<file path="config.mk">
export PLATFORM = ihp-sg13g2
export DESIGN_NAME = ascon_input_loader_flat
export DESIGN_NICKNAME = d
export VERILOG_FILES = /design/src/rtl/ascon_pkg.sv /design/src/rtl/ascon_input_loader_if.sv /design/src/rtl/ascon_input_loader_byte_shift_reg.sv /design/src/rtl/ascon_input_loader.sv /design/src/flat_wrapper.sv
export SDC_FILE = /design/constraint.sdc
export NUM_CORES = 1
export LEC_CHECK = 0
export BUFFER_PORTS_ARGS = -buffer_cell sg13g2_buf_2
export CAP_MARGIN = 10
export CORE_MARGIN = 22
export CORE_UTILIZATION = 51
export CTS_CLUSTER_DIAMETER = 100
export CTS_CLUSTER_SIZE = 8
export DETAILED_ROUTE_END_ITERATION = 10
export GPL_TIMING_DRIVEN = 1
export PLACE_DENSITY = 0.84
export REMOVE_ABC_BUFFERS = 1
export SLEW_MARGIN = 20
export SYNTH_ARGS = -nofsm -noshare
export SYNTH_HDL_FRONTEND = slang
export SYNTH_HIERARCHICAL = 1
export SYNTH_SLANG_ARGS = --single-unit
</file>
<file path="constraint.sdc">
create_clock -name clk -period 1.45 [get_ports clk]
set_input_delay 0.2175 -clock clk [delete_from_list [all_inputs] [get_ports clk]]
set_output_delay 0.2175 -clock clk [all_outputs]
set_load 0.01 [all_outputs]
</file>
<file path="src/rtl/ascon_pkg.sv">
// ascon_pkg: shared state encoding, field sizes and counter width for the ASCON input loader
package ascon_pkg;
  localparam int KEY_BYTES = 16;
  localparam int NONCE_BYTES = 16;
  localparam int CNT_W = 5;
  typedef enum logic [2:0] {LOAD_KEY, LOAD_NONCE, LOAD_AD, LOAD_PT, FIRE, WAIT_FIN} state_t;
  function automatic logic is_load(state_t s);
    return s inside {LOAD_KEY, LOAD_NONCE, LOAD_AD, LOAD_PT};
  endfunction
  // Load states are consecutive, so the field after the last one is FIRE
  function automatic state_t advance(state_t s);
    return state_t'(s + 3'd1);
  endfunction
endpackage

</file>
<file path="src/rtl/ascon_input_loader_if.sv">
// ascon_input_loader_if: 8-bit valid/ready byte stream with end-of-frame marker
interface ascon_input_loader_if;
  logic in_valid;
  logic in_ready;
  logic in_last;
  logic [7:0] in_data;
  modport master(output in_valid, in_data, in_last, input in_ready);
  modport slave(input in_valid, in_data, in_last, output in_ready);
endinterface

</file>
<file path="src/rtl/ascon_input_loader_byte_shift_reg.sv">
// byte_shift_reg: left-shifting byte accumulator, first byte ends in the MSB
module byte_shift_reg #(
  parameter int BYTES = 16
) (
  input  logic               clk,
  input  logic               rst,
  input  logic               en,
  input  logic               clr,
  input  logic [7:0]         din,
  output logic [8*BYTES-1:0] q
);
  localparam int W = 8 * BYTES;
  always_ff @(posedge clk)
    if (!rst || clr) q <= '0;
    else if (en) q <= W'({q, din});
endmodule

</file>
<file path="src/rtl/ascon_input_loader.sv">
// ascon_input_loader: byte-serial frame loader and start sequencer for the ASCON encryption core.
// Define ASCON_LOADER_ZEROIZE_EN to clear the key after each operation and on frame errors.
module ascon_input_loader
  import ascon_pkg::*;
#(
  parameter int AD_BYTES = 5,
  parameter int PT_BYTES = 5
) (
  input  logic                  clk,
  input  logic                  rst,
  ascon_input_loader_if.slave   stream,
  output logic [127:0]          key,
  output logic [127:0]          nonce,
  output logic [8*AD_BYTES-1:0] ad,
  output logic [8*PT_BYTES-1:0] pt,
  output logic                  encryption_start,
  input  logic                  encryption_fin,
  output logic                  busy,
  output logic                  frame_err
);
  state_t state, state_d;
  logic [CNT_W-1:0] cnt, cnt_d, field_last;
  logic ready_q, accept, field_done, err, load, key_clr;

  assign stream.in_ready = ready_q;
  assign accept = stream.in_valid && ready_q;
  assign field_last = state == LOAD_KEY   ? CNT_W'(KEY_BYTES - 1)
                    : state == LOAD_NONCE ? CNT_W'(NONCE_BYTES - 1)
                    : state == LOAD_AD    ? CNT_W'(AD_BYTES - 1)
                    :                       CNT_W'(PT_BYTES - 1);
  assign field_done = cnt == field_last;
  // in_last must coincide exactly with the final PT byte; any disagreement aborts the frame
  assign err = accept && (stream.in_last != (state == LOAD_PT && field_done));
  assign load = accept && !err;
  assign encryption_start = state == FIRE;
  assign busy = state inside {FIRE, WAIT_FIN};

`ifdef ASCON_LOADER_ZEROIZE_EN
  assign key_clr = err || (state == WAIT_FIN && encryption_fin);
`else
  assign key_clr = 1'b0;
`endif

  always_comb begin
    state_d = err                               ? LOAD_KEY
            : accept                            ? (field_done ? advance(state) : state)
            : state == FIRE                     ? WAIT_FIN
            : state == WAIT_FIN && encryption_fin ? LOAD_KEY
            :                                     state;
    cnt_d = (err || (accept && field_done)) ? '0 : accept ? cnt + 1'b1 : cnt;
  end

  always_ff @(posedge clk)
    if (!rst) begin
      state <= LOAD_KEY;
      cnt <= '0;
      ready_q <= 1'b0;
      frame_err <= 1'b0;
    end else begin
      state <= state_d;
      cnt <= cnt_d;
      ready_q <= is_load(state_d);
      frame_err <= err;
    end

  byte_shift_reg #(.BYTES(KEY_BYTES)) u_key (
    .clk(clk), .rst(rst), .en(load && state == LOAD_KEY), .clr(key_clr), .din(stream.in_data), .q(key)
  );
  byte_shift_reg #(.BYTES(NONCE_BYTES)) u_nonce (
    .clk(clk), .rst(rst), .en(load && state == LOAD_NONCE), .clr(1'b0), .din(stream.in_data), .q(nonce)
  );
  byte_shift_reg #(.BYTES(AD_BYTES)) u_ad (
    .clk(clk), .rst(rst), .en(load && state == LOAD_AD), .clr(1'b0), .din(stream.in_data), .q(ad)
  );
  byte_shift_reg #(.BYTES(PT_BYTES)) u_pt (
    .clk(clk), .rst(rst), .en(load && state == LOAD_PT), .clr(1'b0), .din(stream.in_data), .q(pt)
  );
endmodule

</file>
<file path="src/flat_wrapper.sv">
// flat-port wrapper written by rule: the top's interface ports become plain ports
module ascon_input_loader_flat import ascon_pkg::*;
#(
  parameter int AD_BYTES = 5,
  parameter int PT_BYTES = 5
)
  (clk, rst, key, nonce, ad, pt, encryption_start, encryption_fin, busy, frame_err, stream_in_valid, stream_in_data, stream_in_last, stream_in_ready);
  ascon_input_loader_if stream_i ();
  input  logic clk;
  input  logic rst;
  output logic [127:0] key;
  output logic [127:0] nonce;
  output logic [8*AD_BYTES-1:0] ad;
  output logic [8*PT_BYTES-1:0] pt;
  output logic encryption_start;
  input  logic encryption_fin;
  output logic busy;
  output logic frame_err;
  input wire logic [$bits(stream_i.in_valid)-1:0] stream_in_valid;
  input wire logic [$bits(stream_i.in_data)-1:0] stream_in_data;
  input wire logic [$bits(stream_i.in_last)-1:0] stream_in_last;
  output wire logic [$bits(stream_i.in_ready)-1:0] stream_in_ready;
  assign stream_i.in_valid = stream_in_valid;
  assign stream_i.in_data = stream_in_data;
  assign stream_i.in_last = stream_in_last;
  assign stream_in_ready = stream_i.in_ready;
  ascon_input_loader #(.AD_BYTES(AD_BYTES), .PT_BYTES(PT_BYTES)) u_core (.clk(clk), .rst(rst), .stream(stream_i), .key(key), .nonce(nonce), .ad(ad), .pt(pt), .encryption_start(encryption_start), .encryption_fin(encryption_fin), .busy(busy), .frame_err(frame_err));
endmodule
</file>
* Yosys cells after proc, flatten, opt, wreduce, memory -nomap -nowiden
Cells that the tools add are included.
Cells by class: $add $sub $neg 2, eq/ne operators 10, multiplexer cells 7, bitwise operators 1, reductions and logical operators 17
Operators by type and width (number):
- $mux 3 | 5
- $eq 3x2->1 const B | 4
- $logic_and 1x1->1 | 10
- $eq 3x1->1 const B | 2
- $eq 3x3->1 const B | 2
- $logic_not 3->1 | 2
- $add 5x1->5 const B | 1
- $eq 5x5->1 | 1
- $mux 5 | 1
- $mux 4 | 1
- $reduce_bool 4->1 | 1
- $add 3x1->3 const B | 1
- $reduce_bool 2->1 | 1
- $reduce_or 2->1 | 1
- $logic_not 1->1 | 1
- $logic_or 1x1->1 | 1
- $ne 1x1->1 | 1
- $not 1->1 | 1
Storage, ports and cells: flip-flop bits (word level) 346, bits of input ports 13

* Logic depth before layout (Yosys ltp)
Gate-level depths: netlist of run 1.
depth in word-level cells 10, depth in mapped cells 10, gate-level depth less buffers 7

* Modules after synthesis
The synthesis of run 1 kept the hierarchy.
By module, submodules not included:
- byte_shift_reg at u_core.u_key ... | times used 2, cells an instance 557, area an instance 11345.4 sq um, sequential area each 6270.6 sq um
- byte_shift_reg at u_core.u_ad ... | times used 2, cells an instance 176, area an instance 3654.2 sq um, sequential area each 1959.6 sq um
- ascon_input_loader | times used 1, cells an instance 94, area an instance 1320.9 sq um, sequential area each 489.9 sq um

* Worst setup path after synthesis of run 1
OpenSTA, ideal clock, no wires.
path type reg2reg, start point register u_core.cnt[0], end point register u_core.u_pt.q[36], library setup time 0.121 ns, arrival time 1.449 ns, setup slack -0.119 ns, stages on the path, launching flop included 11, buffers on the path 3, period minus slack after synthesis 1.569 ns, cells stage by stage dfrbpq_1 > buf_8 > nand4_1 > nor4_2 > nor2_2 > xnor2_1 > nor4_1 > buf_16 > buf_8 > nand2_1 > a21oi_2
Between the ends: longest elaborated chain between the ends 7
Ends and longest elaborated chain:
- start, declared | line ascon_input_loader.sv:22 | logic [CNT_W-1:0] cnt, cnt_d, field_last;
- start signal, assigned | line ascon_input_loader.sv:61 | cnt <= cnt_d;
- $eq 5x5->1 | line ascon_input_loader.sv:31 | assign field_done = cnt == field_last;
- $logic_and 1x1->1 | line ascon_input_loader.sv:33 | assign err = accept && (stream.in_last != (state == LOAD_PT && field_done));
- $ne 1x1->1 | line ascon_input_loader.sv:33
- $logic_and 1x1->1 | line ascon_input_loader.sv:33
- $logic_not 1->1 | line ascon_input_loader.sv:34 | assign load = accept && !err;
- $logic_and 1x1->1 | line ascon_input_loader.sv:34
- $logic_and 1x1->1 | line ascon_input_loader.sv:76 | .clk(clk), .rst(rst), .en(load && state == LOAD_PT), .clr(1'b0), .din(stream.in_data), .q(pt)
- end signal, assigned | line ascon_input_loader_byte_shift_reg.sv:15 | else if (en) q <= W'({q, din});
- end, declared | line ascon_input_loader_byte_shift_reg.sv:10 | output logic [8*BYTES-1:0] q
Every way passes these cells. A chain may end at the register's enable or synchronous reset.

* Final worst setup path of run 1
start point register u_core.cnt[3], end point register u_core.u_pt.q[26]
Same word-level chain as after synthesis.

==> flow_summary.ini, run 1 <==
[critical_path]
timing.reg2reg.setup_slack_ps = -110
startpoint_type = flop
worst_setup_path_start = u_core/cnt[3]$_SDFFE_PP0P_
slowest_stage = nand4_1
cp_cell_sequence = nand4_1 > nor4_2 > nor2_2 > xnor2_1 > nor4_2 > buf_4 > buf_1 > buf_8 > nand2b_1 > a21oi_2
critPathBufInv = 3
cpMostUsedCell = nor4_2
worstSetupPathDepth = 10
cp.required_ps = 1650
r2r_cells = 10
rr_startpoint = u_core/cnt[3]$_SDFFE_PP0P_
worstSetupEndpoint = u_core/u_pt/q[26]$_SDFFE_PP0P_
cell_family_with_most_cp_delay = simple AND/OR/NAND/NOR gates
cp_max_fo = 8
cp_capture_type = flop
crit_path_max_incr_delay_ps = 210
worst-setup-path-type = flop to flop
r2r_end = u_core/u_pt/q[26]$_SDFFE_PP0P_
critical_path_arrival_ps = 1760

[floorplanning]
num_tap_cells = 0
placeableCoreArea_um2 = 60900
i_o_pin_total = 353
floorplan.die.height_um = 292
floorplan.die_area_um2 = 85200
start_util_pct = 51.5
die_x_um = 292
placement_rows = 65

[route]
metal4_wirelength_mm = 1.63
remaining_antenna_violation_count_after_routing = 0
wl_metal2_mm = 35.9
via_per_inst = 5.23
wl_per_cell_um = 26.3
vias = 12700
drt_pre_antenna_iters = 4
metal3_wirelength_mm = 26.4
drt_drc_violations_left = 0
route.final.wire_length_mm = 63.9
detailedRoute.firstIterationViolations = 676

[yosys]
synthMuxAreaShare_pct = 0.0579
post_synth.cell_area_avg_um2 = 20.1
synth-main-ff-cell = dfrbpq_1
synth-xor-area-share_pct = 0.0927
yosys_register_bits = 346
compound_cell_area_share_of_the_yosys_netlist_pct = 15.5
synth-seq-area-share_pct = 54.1
synth_commonest_cells = dfrbpq_1 (346), nand2_1 (344), nand2b_1 (338)
yosys_warnings = 8
yosys.area_share.simple_pct = 19.4
netlist.area_leader.share_pct = 54.1
synth_cell_types = 34
post_synth_inst_count = 1560
netlist_area_um2 = 31300
synth_top_cell_by_area = dfrbpq_1
synth_top_cells_by_area = dfrbpq_1 (54%), a21oi_2 (14%), nand2b_1 (9.8%)
largest_family_of_logic_cells_by_synthesized_area = simple AND/OR/NAND/NOR gates
synth.most_common_cell = dfrbpq_1

[grt]
grt_pass1_vias = 13200
overflow = 0
grt_max_degree = 9
global_route.usage.total_pct = 9.50
first_pass_grt_wire_length_mm = 95.6
antenna_found_initial = 0

[finish]
stdcell_area_um2 = 38700
final_cell_count_no_fill = 2430
diodes = 0
post_route_cells_drive_above_1_share_pct = 34.6
area_delta_synth_final_pct = 23.6
utilization_pct = 63.6
final_nets = 2439

[sta]
fanout_violations = 0
worstMarginPinSlew_ps = 396
post_route_worst_setup_slack_ps = -111
fin_skew_ps = 10.3
report.final.slew_viol_count = 0
holdWs_ps = 149
min_period_ps = 1560
hold_violations = 0
setup_total_negative_slack_ps = -3090
slew_headroom_pct = 84.2
final-setup-viol-count = 42
layout_worst_path_cycle_share_pct = 108
maxClockFrequency_mhz = 641
unrepaired_setup_endpoints_after_global_routing = yes

[clock_tree]
ctsRootBufferMaster = buf_8
cts_buffer_depth = 3
numCtsBuffers = 53
clock_tree.htree_level_count = 3
numClockSinks = 346
worstSkewPairLatency_ps = 320
tritoncts = done
cts.clk_slew.worst_paths_ps = 30

[power_and_ir_drop]
pwr_density_cell_nw_per_um2 = 556
total_design_power_mw = 21.5
total_leakage_power_nw = 1650
vdd_drop_max_mv = 13.6

[place]
post_dp_cell_area_um2 = 35800
gp_routability_congestion = 0.585
post_placement_worst_setup_slack_ps = -118
numPortBuffers = 352
hpwl_mm = 49.9
post-place-cells = 2352

[flow_run]
maxCapViolCount = 0

[outcome]
status = finished, violations left
violations_in_the_final_reports = negative setup slack

[min_path]
hp-class = primary input to flop
-- placed cells by master, fill, tap and decap left out, types with 2 or more instances in the layout --
| master | instances |
|---|---|
| buf_2 | 392 |
| tiehi | 346 |
| dfrbpq_1 | 342 |
| nand2b_1 | 336 |
| nand2_1 | 331 |
| a21oi_2 | 304 |
| buf_1 | 141 |
| buf_16 | 50 |
| buf_8 | 40 |
| a21oi_1 | 38 |
| buf_4 | 21 |
| nand2_2 | 14 |
| o21ai_1 | 8 |
| nand3_1 | 7 |
| nor3_1 | 6 |
| nand2b_2 | 6 |
| inv_1 | 5 |
| nor4_1 | 5 |
| nor4_2 | 4 |
| nand4_1 | 4 |
| dfrbpq_2 | 4 |
| tielo | 4 |
| and2_1 | 3 |
| nor2_1 | 2 |
| xnor2_1 | 2 |
| nand3b_1 | 2 |
-- flip-flops by register name, indices dropped and copies added, names as in the netlist --
name	cells
u_core/u_ad/q	40
u_core/u_nonce/q	128
u_core/u_pt/q	40
u_core/u_key/q	128
u_core/frame_err	1
u_core/state	3
u_core/cnt	5
u_core/stream.in_ready	1
-- layer usage --
layer / track usage, % / vias to the layer above / part of all wire (%)
Metal1: - / 6746 / -
Metal2: 24.8 / 5752 / 56
Metal3: 14.1 / 212 / 41
Metal4: 0.243 / 0 / 2.6
Metal5: 0 / - / 0
-- worst min-delay path by stage --
stage / from / end / slack, ps / depth (start not counted)
6_report: stream_in_data[4] / u_core/u_pt/q[4]$_SDFFE_PP0P_ / 150 / 3
5_1_grt: stream_in_data[4] / u_core/u_pt/q[4]$_SDFFE_PP0P_ / 120 / 3
4_1_cts: stream_in_data[2] / u_core/u_nonce/q[2]$_SDFFE_PP0P_ / 120 / 3
3_5_place_dp: u_core/u_nonce/q[127]$_SDFFE_PP0P_ / u_core/u_nonce/q[127]$_SDFFE_PP0P_ / 290 / 2
3_3_place_gp: u_core/u_key/q[125]$_SDFFE_PP0P_ / u_core/u_key/q[125]$_SDFFE_PP0P_ / 290 / 2
2_1_floorplan: u_core/cnt[3]$_SDFFE_PP0P_ / u_core/cnt[3]$_SDFFE_PP0P_ / 300 / 2
-- cell type report --
type                    count  area (um2)
clock buffers              57        2390
inverters                   5        27.2
flip-flops and latches    346       17000
multi-input cells        1083       11100
tie cells                 350        2540
clock inverters             2        18.1
repair buffers            587        5710
fillers                  2941       22200
-- kinds of logic (layout without fill, tap and decap cells) --
logic type / count (synthesis) / in the layout
AO/OA/AOI/OAI: 351 / 351
XOR/XNOR: 2 / 2
buffers and inverters: 125 / 651
flip-flops: 346 / 346
multiplexers: 1 / 1
other: 6 / 350
AND/OR/NAND/NOR: 729 / 729
-- repair_timing --
action                                  in CTS  in global routing
pin swaps                                   11                 17
hold buffers                                 0                  0
gates resized for setup                     33                 33
endpoints found under the setup margin      53                 60
setup buffers                                8                 12
-- worst min-delay path: stages --
cell	delay, ps
buf_2	110
nand2_1	60
a21oi_2	50
-- report_power, final --
part,internal (mW),switching [mW]
clock network,5.25,2.78
logic,0.171,0.364
registers,12.9,0.00565
Power figures use the tool's default switching activity.
==> run 2, diff against run 1 <==
--- a/config.mk
+++ b/config.mk
@@ -7,7 +7,6 @@
 export LEC_CHECK = 0
 export BUFFER_PORTS_ARGS = -buffer_cell sg13g2_buf_2
 export CAP_MARGIN = 10
-export CORE_MARGIN = 22
 export CORE_UTILIZATION = 51
 export CTS_CLUSTER_DIAMETER = 100
 export CTS_CLUSTER_SIZE = 8
==> constraint.sdc (replaced) <==
create_clock -name clk -period 1.45 [get_ports clk]
set_input_delay 0 -clock clk [delete_from_list [all_inputs] [get_ports clk]]
set_output_delay 0 -clock clk [all_outputs]
set_load 0.01 [all_outputs]
==> run 2 against run 1 <==
The run still ends with negative setup slack unresolved; final area is 0.63% higher; clock-buffer cell count is 1 higher; core utilization is 0.53 points higher; combinational power is 2% higher; worst setup slack better by 14 ps; highest routed layer unchanged.
==> flow_summary.ini, run 2 (same netlist as run 1, synthesis figures left out) <==
[floorplanning]
i_o_pin_total = 353
placement_rows = 65
num_tap_cells = 0
start_util_pct = 51.6
placeableCoreArea_um2 = 60700
die_x_um = 283
floorplan.die.height_um = 283
floorplan.die_area_um2 = 80000

[critical_path]
cp_capture_type = flop
worst-setup-path-type = flop to flop
critical_path_arrival_ps = 1740
cp_cell_sequence = nand4_1 > nor4_2 > nor2_2 > xnor2_1 > nor4_2 > buf_2 > buf_8 > buf_2 > nand2b_1 > a21oi_2
cp.required_ps = 1640
cp_max_fo = 7
crit_path_max_incr_delay_ps = 200
startpoint_type = flop
slowest_stage = nor4_2

[min_path]
hp-class = primary input to flop

[clock_tree]
cts_buffer_depth = 3
tritoncts = done
worstSkewPairLatency_ps = 320
numCtsBuffers = 53
ctsRootBufferMaster = buf_8
cts.clk_slew.worst_paths_ps = 30
numClockSinks = 346
clock_tree.htree_level_count = 3

[route]
metal4_wirelength_mm = 1.84
route.final.wire_length_mm = 62.3
detailedRoute.firstIterationViolations = 775
via_per_inst = 5.23
drt_drc_violations_left = 0
wl_metal2_mm = 34.8
wl_per_cell_um = 25.5
remaining_antenna_violation_count_after_routing = 0
metal3_wirelength_mm = 25.7
vias = 12800
drt_pre_antenna_iters = 5

[sta]
final-setup-viol-count = 41
slew_headroom_pct = 89.0
layout_worst_path_cycle_share_pct = 107
min_period_ps = 1550
fin_skew_ps = 15.1
worstMarginPinSlew_ps = 276
report.final.slew_viol_count = 0
hold_violations = 0
post_route_worst_setup_slack_ps = -97.5
maxClockFrequency_mhz = 646
unrepaired_setup_endpoints_after_global_routing = yes
fanout_violations = 0

[power_and_ir_drop]
p_int_mw = 18.5
power.share.clock_pct = 37.6
total_design_power_mw = 21.6
power.switching_mw = 3.18
sequentialPowerShare_pct = 59.8
comb_power_share_pct = 2.5
vdd_drop_max_mv = 13.5
total_leakage_power_nw = 1640
pwr_density_cell_nw_per_um2 = 555
switching_share_pct = 14.7

[grt]
overflow = 0
grt_max_degree = 9
grt_pass1_vias = 13000
first_pass_grt_wire_length_mm = 93.9
antenna_found_initial = 0
global_route.usage.total_pct = 9.84

[finish]
layout.cells.most_common = buf_2
layout_common_cells = buf_2 (389), tiehi (346), dfrbpq_1 (342)
post_route_cells_drive_above_1_share_pct = 34.1
final_nets = 2456
area_delta_synth_final_pct = 24.3
reg_top3 = u_core/u_key/q x128, u_core/u_nonce/q x128
num-fill-cells = 2867
diodes = 0

[place]
gp_routability_congestion = 0.580
numPortBuffers = 352
hpwl_mm = 48.0
post_placement_worst_setup_slack_ps = -184

[flow_run]
maxCapViolCount = 0

[outcome]
status = finished, violations left
violations_in_the_final_reports = negative setup slack
run 2: cell types whose count changed in the layout (fill, tap and decap cells not counted), moves of 6 or more:
cell / change
buf_16: +6
nand2_2: +16
nand2_1: -16
buf_4: -17
dlygate4sd3_1: +12
buf_1: +29
buf_8: -9
run 2: area by class of cell:
cell class / instances / area [um2] / share of cell area, %
repair buffers: 604 / 5850 / 15.0
clock buffers: 58 / 2430 / 6.25
inverters: 5 / 29.0 / 0.0745
flip-flops and latches: 346 / 17000 / 43.5
tie cells: 350 / 2540 / 6.52
multi-input cells: 1083 / 11100 / 28.6
run 2: power by group through the flow:
stage                     sequential (mW)  clock [mW]  combinational (mW)
after floorplan                      13.1           0               0.449
after global placement               13.1           0               0.487
after detailed placement             13.1           0               0.497
after CTS                            12.9        8.21               0.522
after global routing                 12.9        8.56               0.603
final                                12.9        8.14               0.548
run 2: stage by stage:
| step | utilization, % | cell area, um2 | hold WS (ps) | TNS (ps) | cells |
|---|---|---|---|---|---|
| after detailed placement | 58.7 | 35700 | 230 | -6770 | 2352 |
| after floorplan | - | 30500 | 85.0 | -1329930 | 1784 |
| after CTS | 63.6 | 38700 | 11.7 | -424 | 2435 |
| after global routing | 64.1 | 38900 | 48.0 | -6350 | 2446 |
| final | 64.1 | 38900 | 59.8 | -3030 | 2446 |
| after global placement | 58.6 | 35600 | 234 | -1750 | 2345 |
run 2: routing by layer:
metal / vias up / part of all wire [%] / track usage [%]
Metal1: 6797 / - / -
Metal2: 5734 / 56 / 25.6
Metal3: 250 / 41 / 14.7
Metal4: 0 / 3.0 / 0.280
Metal5: - / 0 / 0
run 2: path summary, 6_finish.rpt:
path                                    startpoint                                to  slack (ps)  cells after the start
setup reg to reg        u_core/cnt[0]$_SDFFE_PP0P_    u_core/u_pt/q[26]$_SDFFE_PP0P_        -100                     10
hold / removal                      stream_in_last        u_core/state[2]$_SDFF_PN0_          60                      4
hold reg to reg   u_core/u_key/q[127]$_SDFFE_PP0P_  u_core/u_key/q[127]$_SDFFE_PP0P_         300                      2
setup / recovery        u_core/cnt[0]$_SDFFE_PP0P_    u_core/u_pt/q[26]$_SDFFE_PP0P_        -100                     10
run 2: critical path: cells and delay by family (launching register included):
kind	cells	cell delay [ps]
AOI/OAI and AO/OA	1	50
and+or+nand+nor	5	720
DFF	1	180
buffers and inverters	3	340
xor gates and xnor gates	1	130
run 2: timing repair:
item,4_1_cts,5_1_grt
resized for setup,40,37
pin swaps,23,28
setup endpoints to repair,72,221
setup buffers,13,13
hold endpoints to repair,36,0
hold buffers,12,0
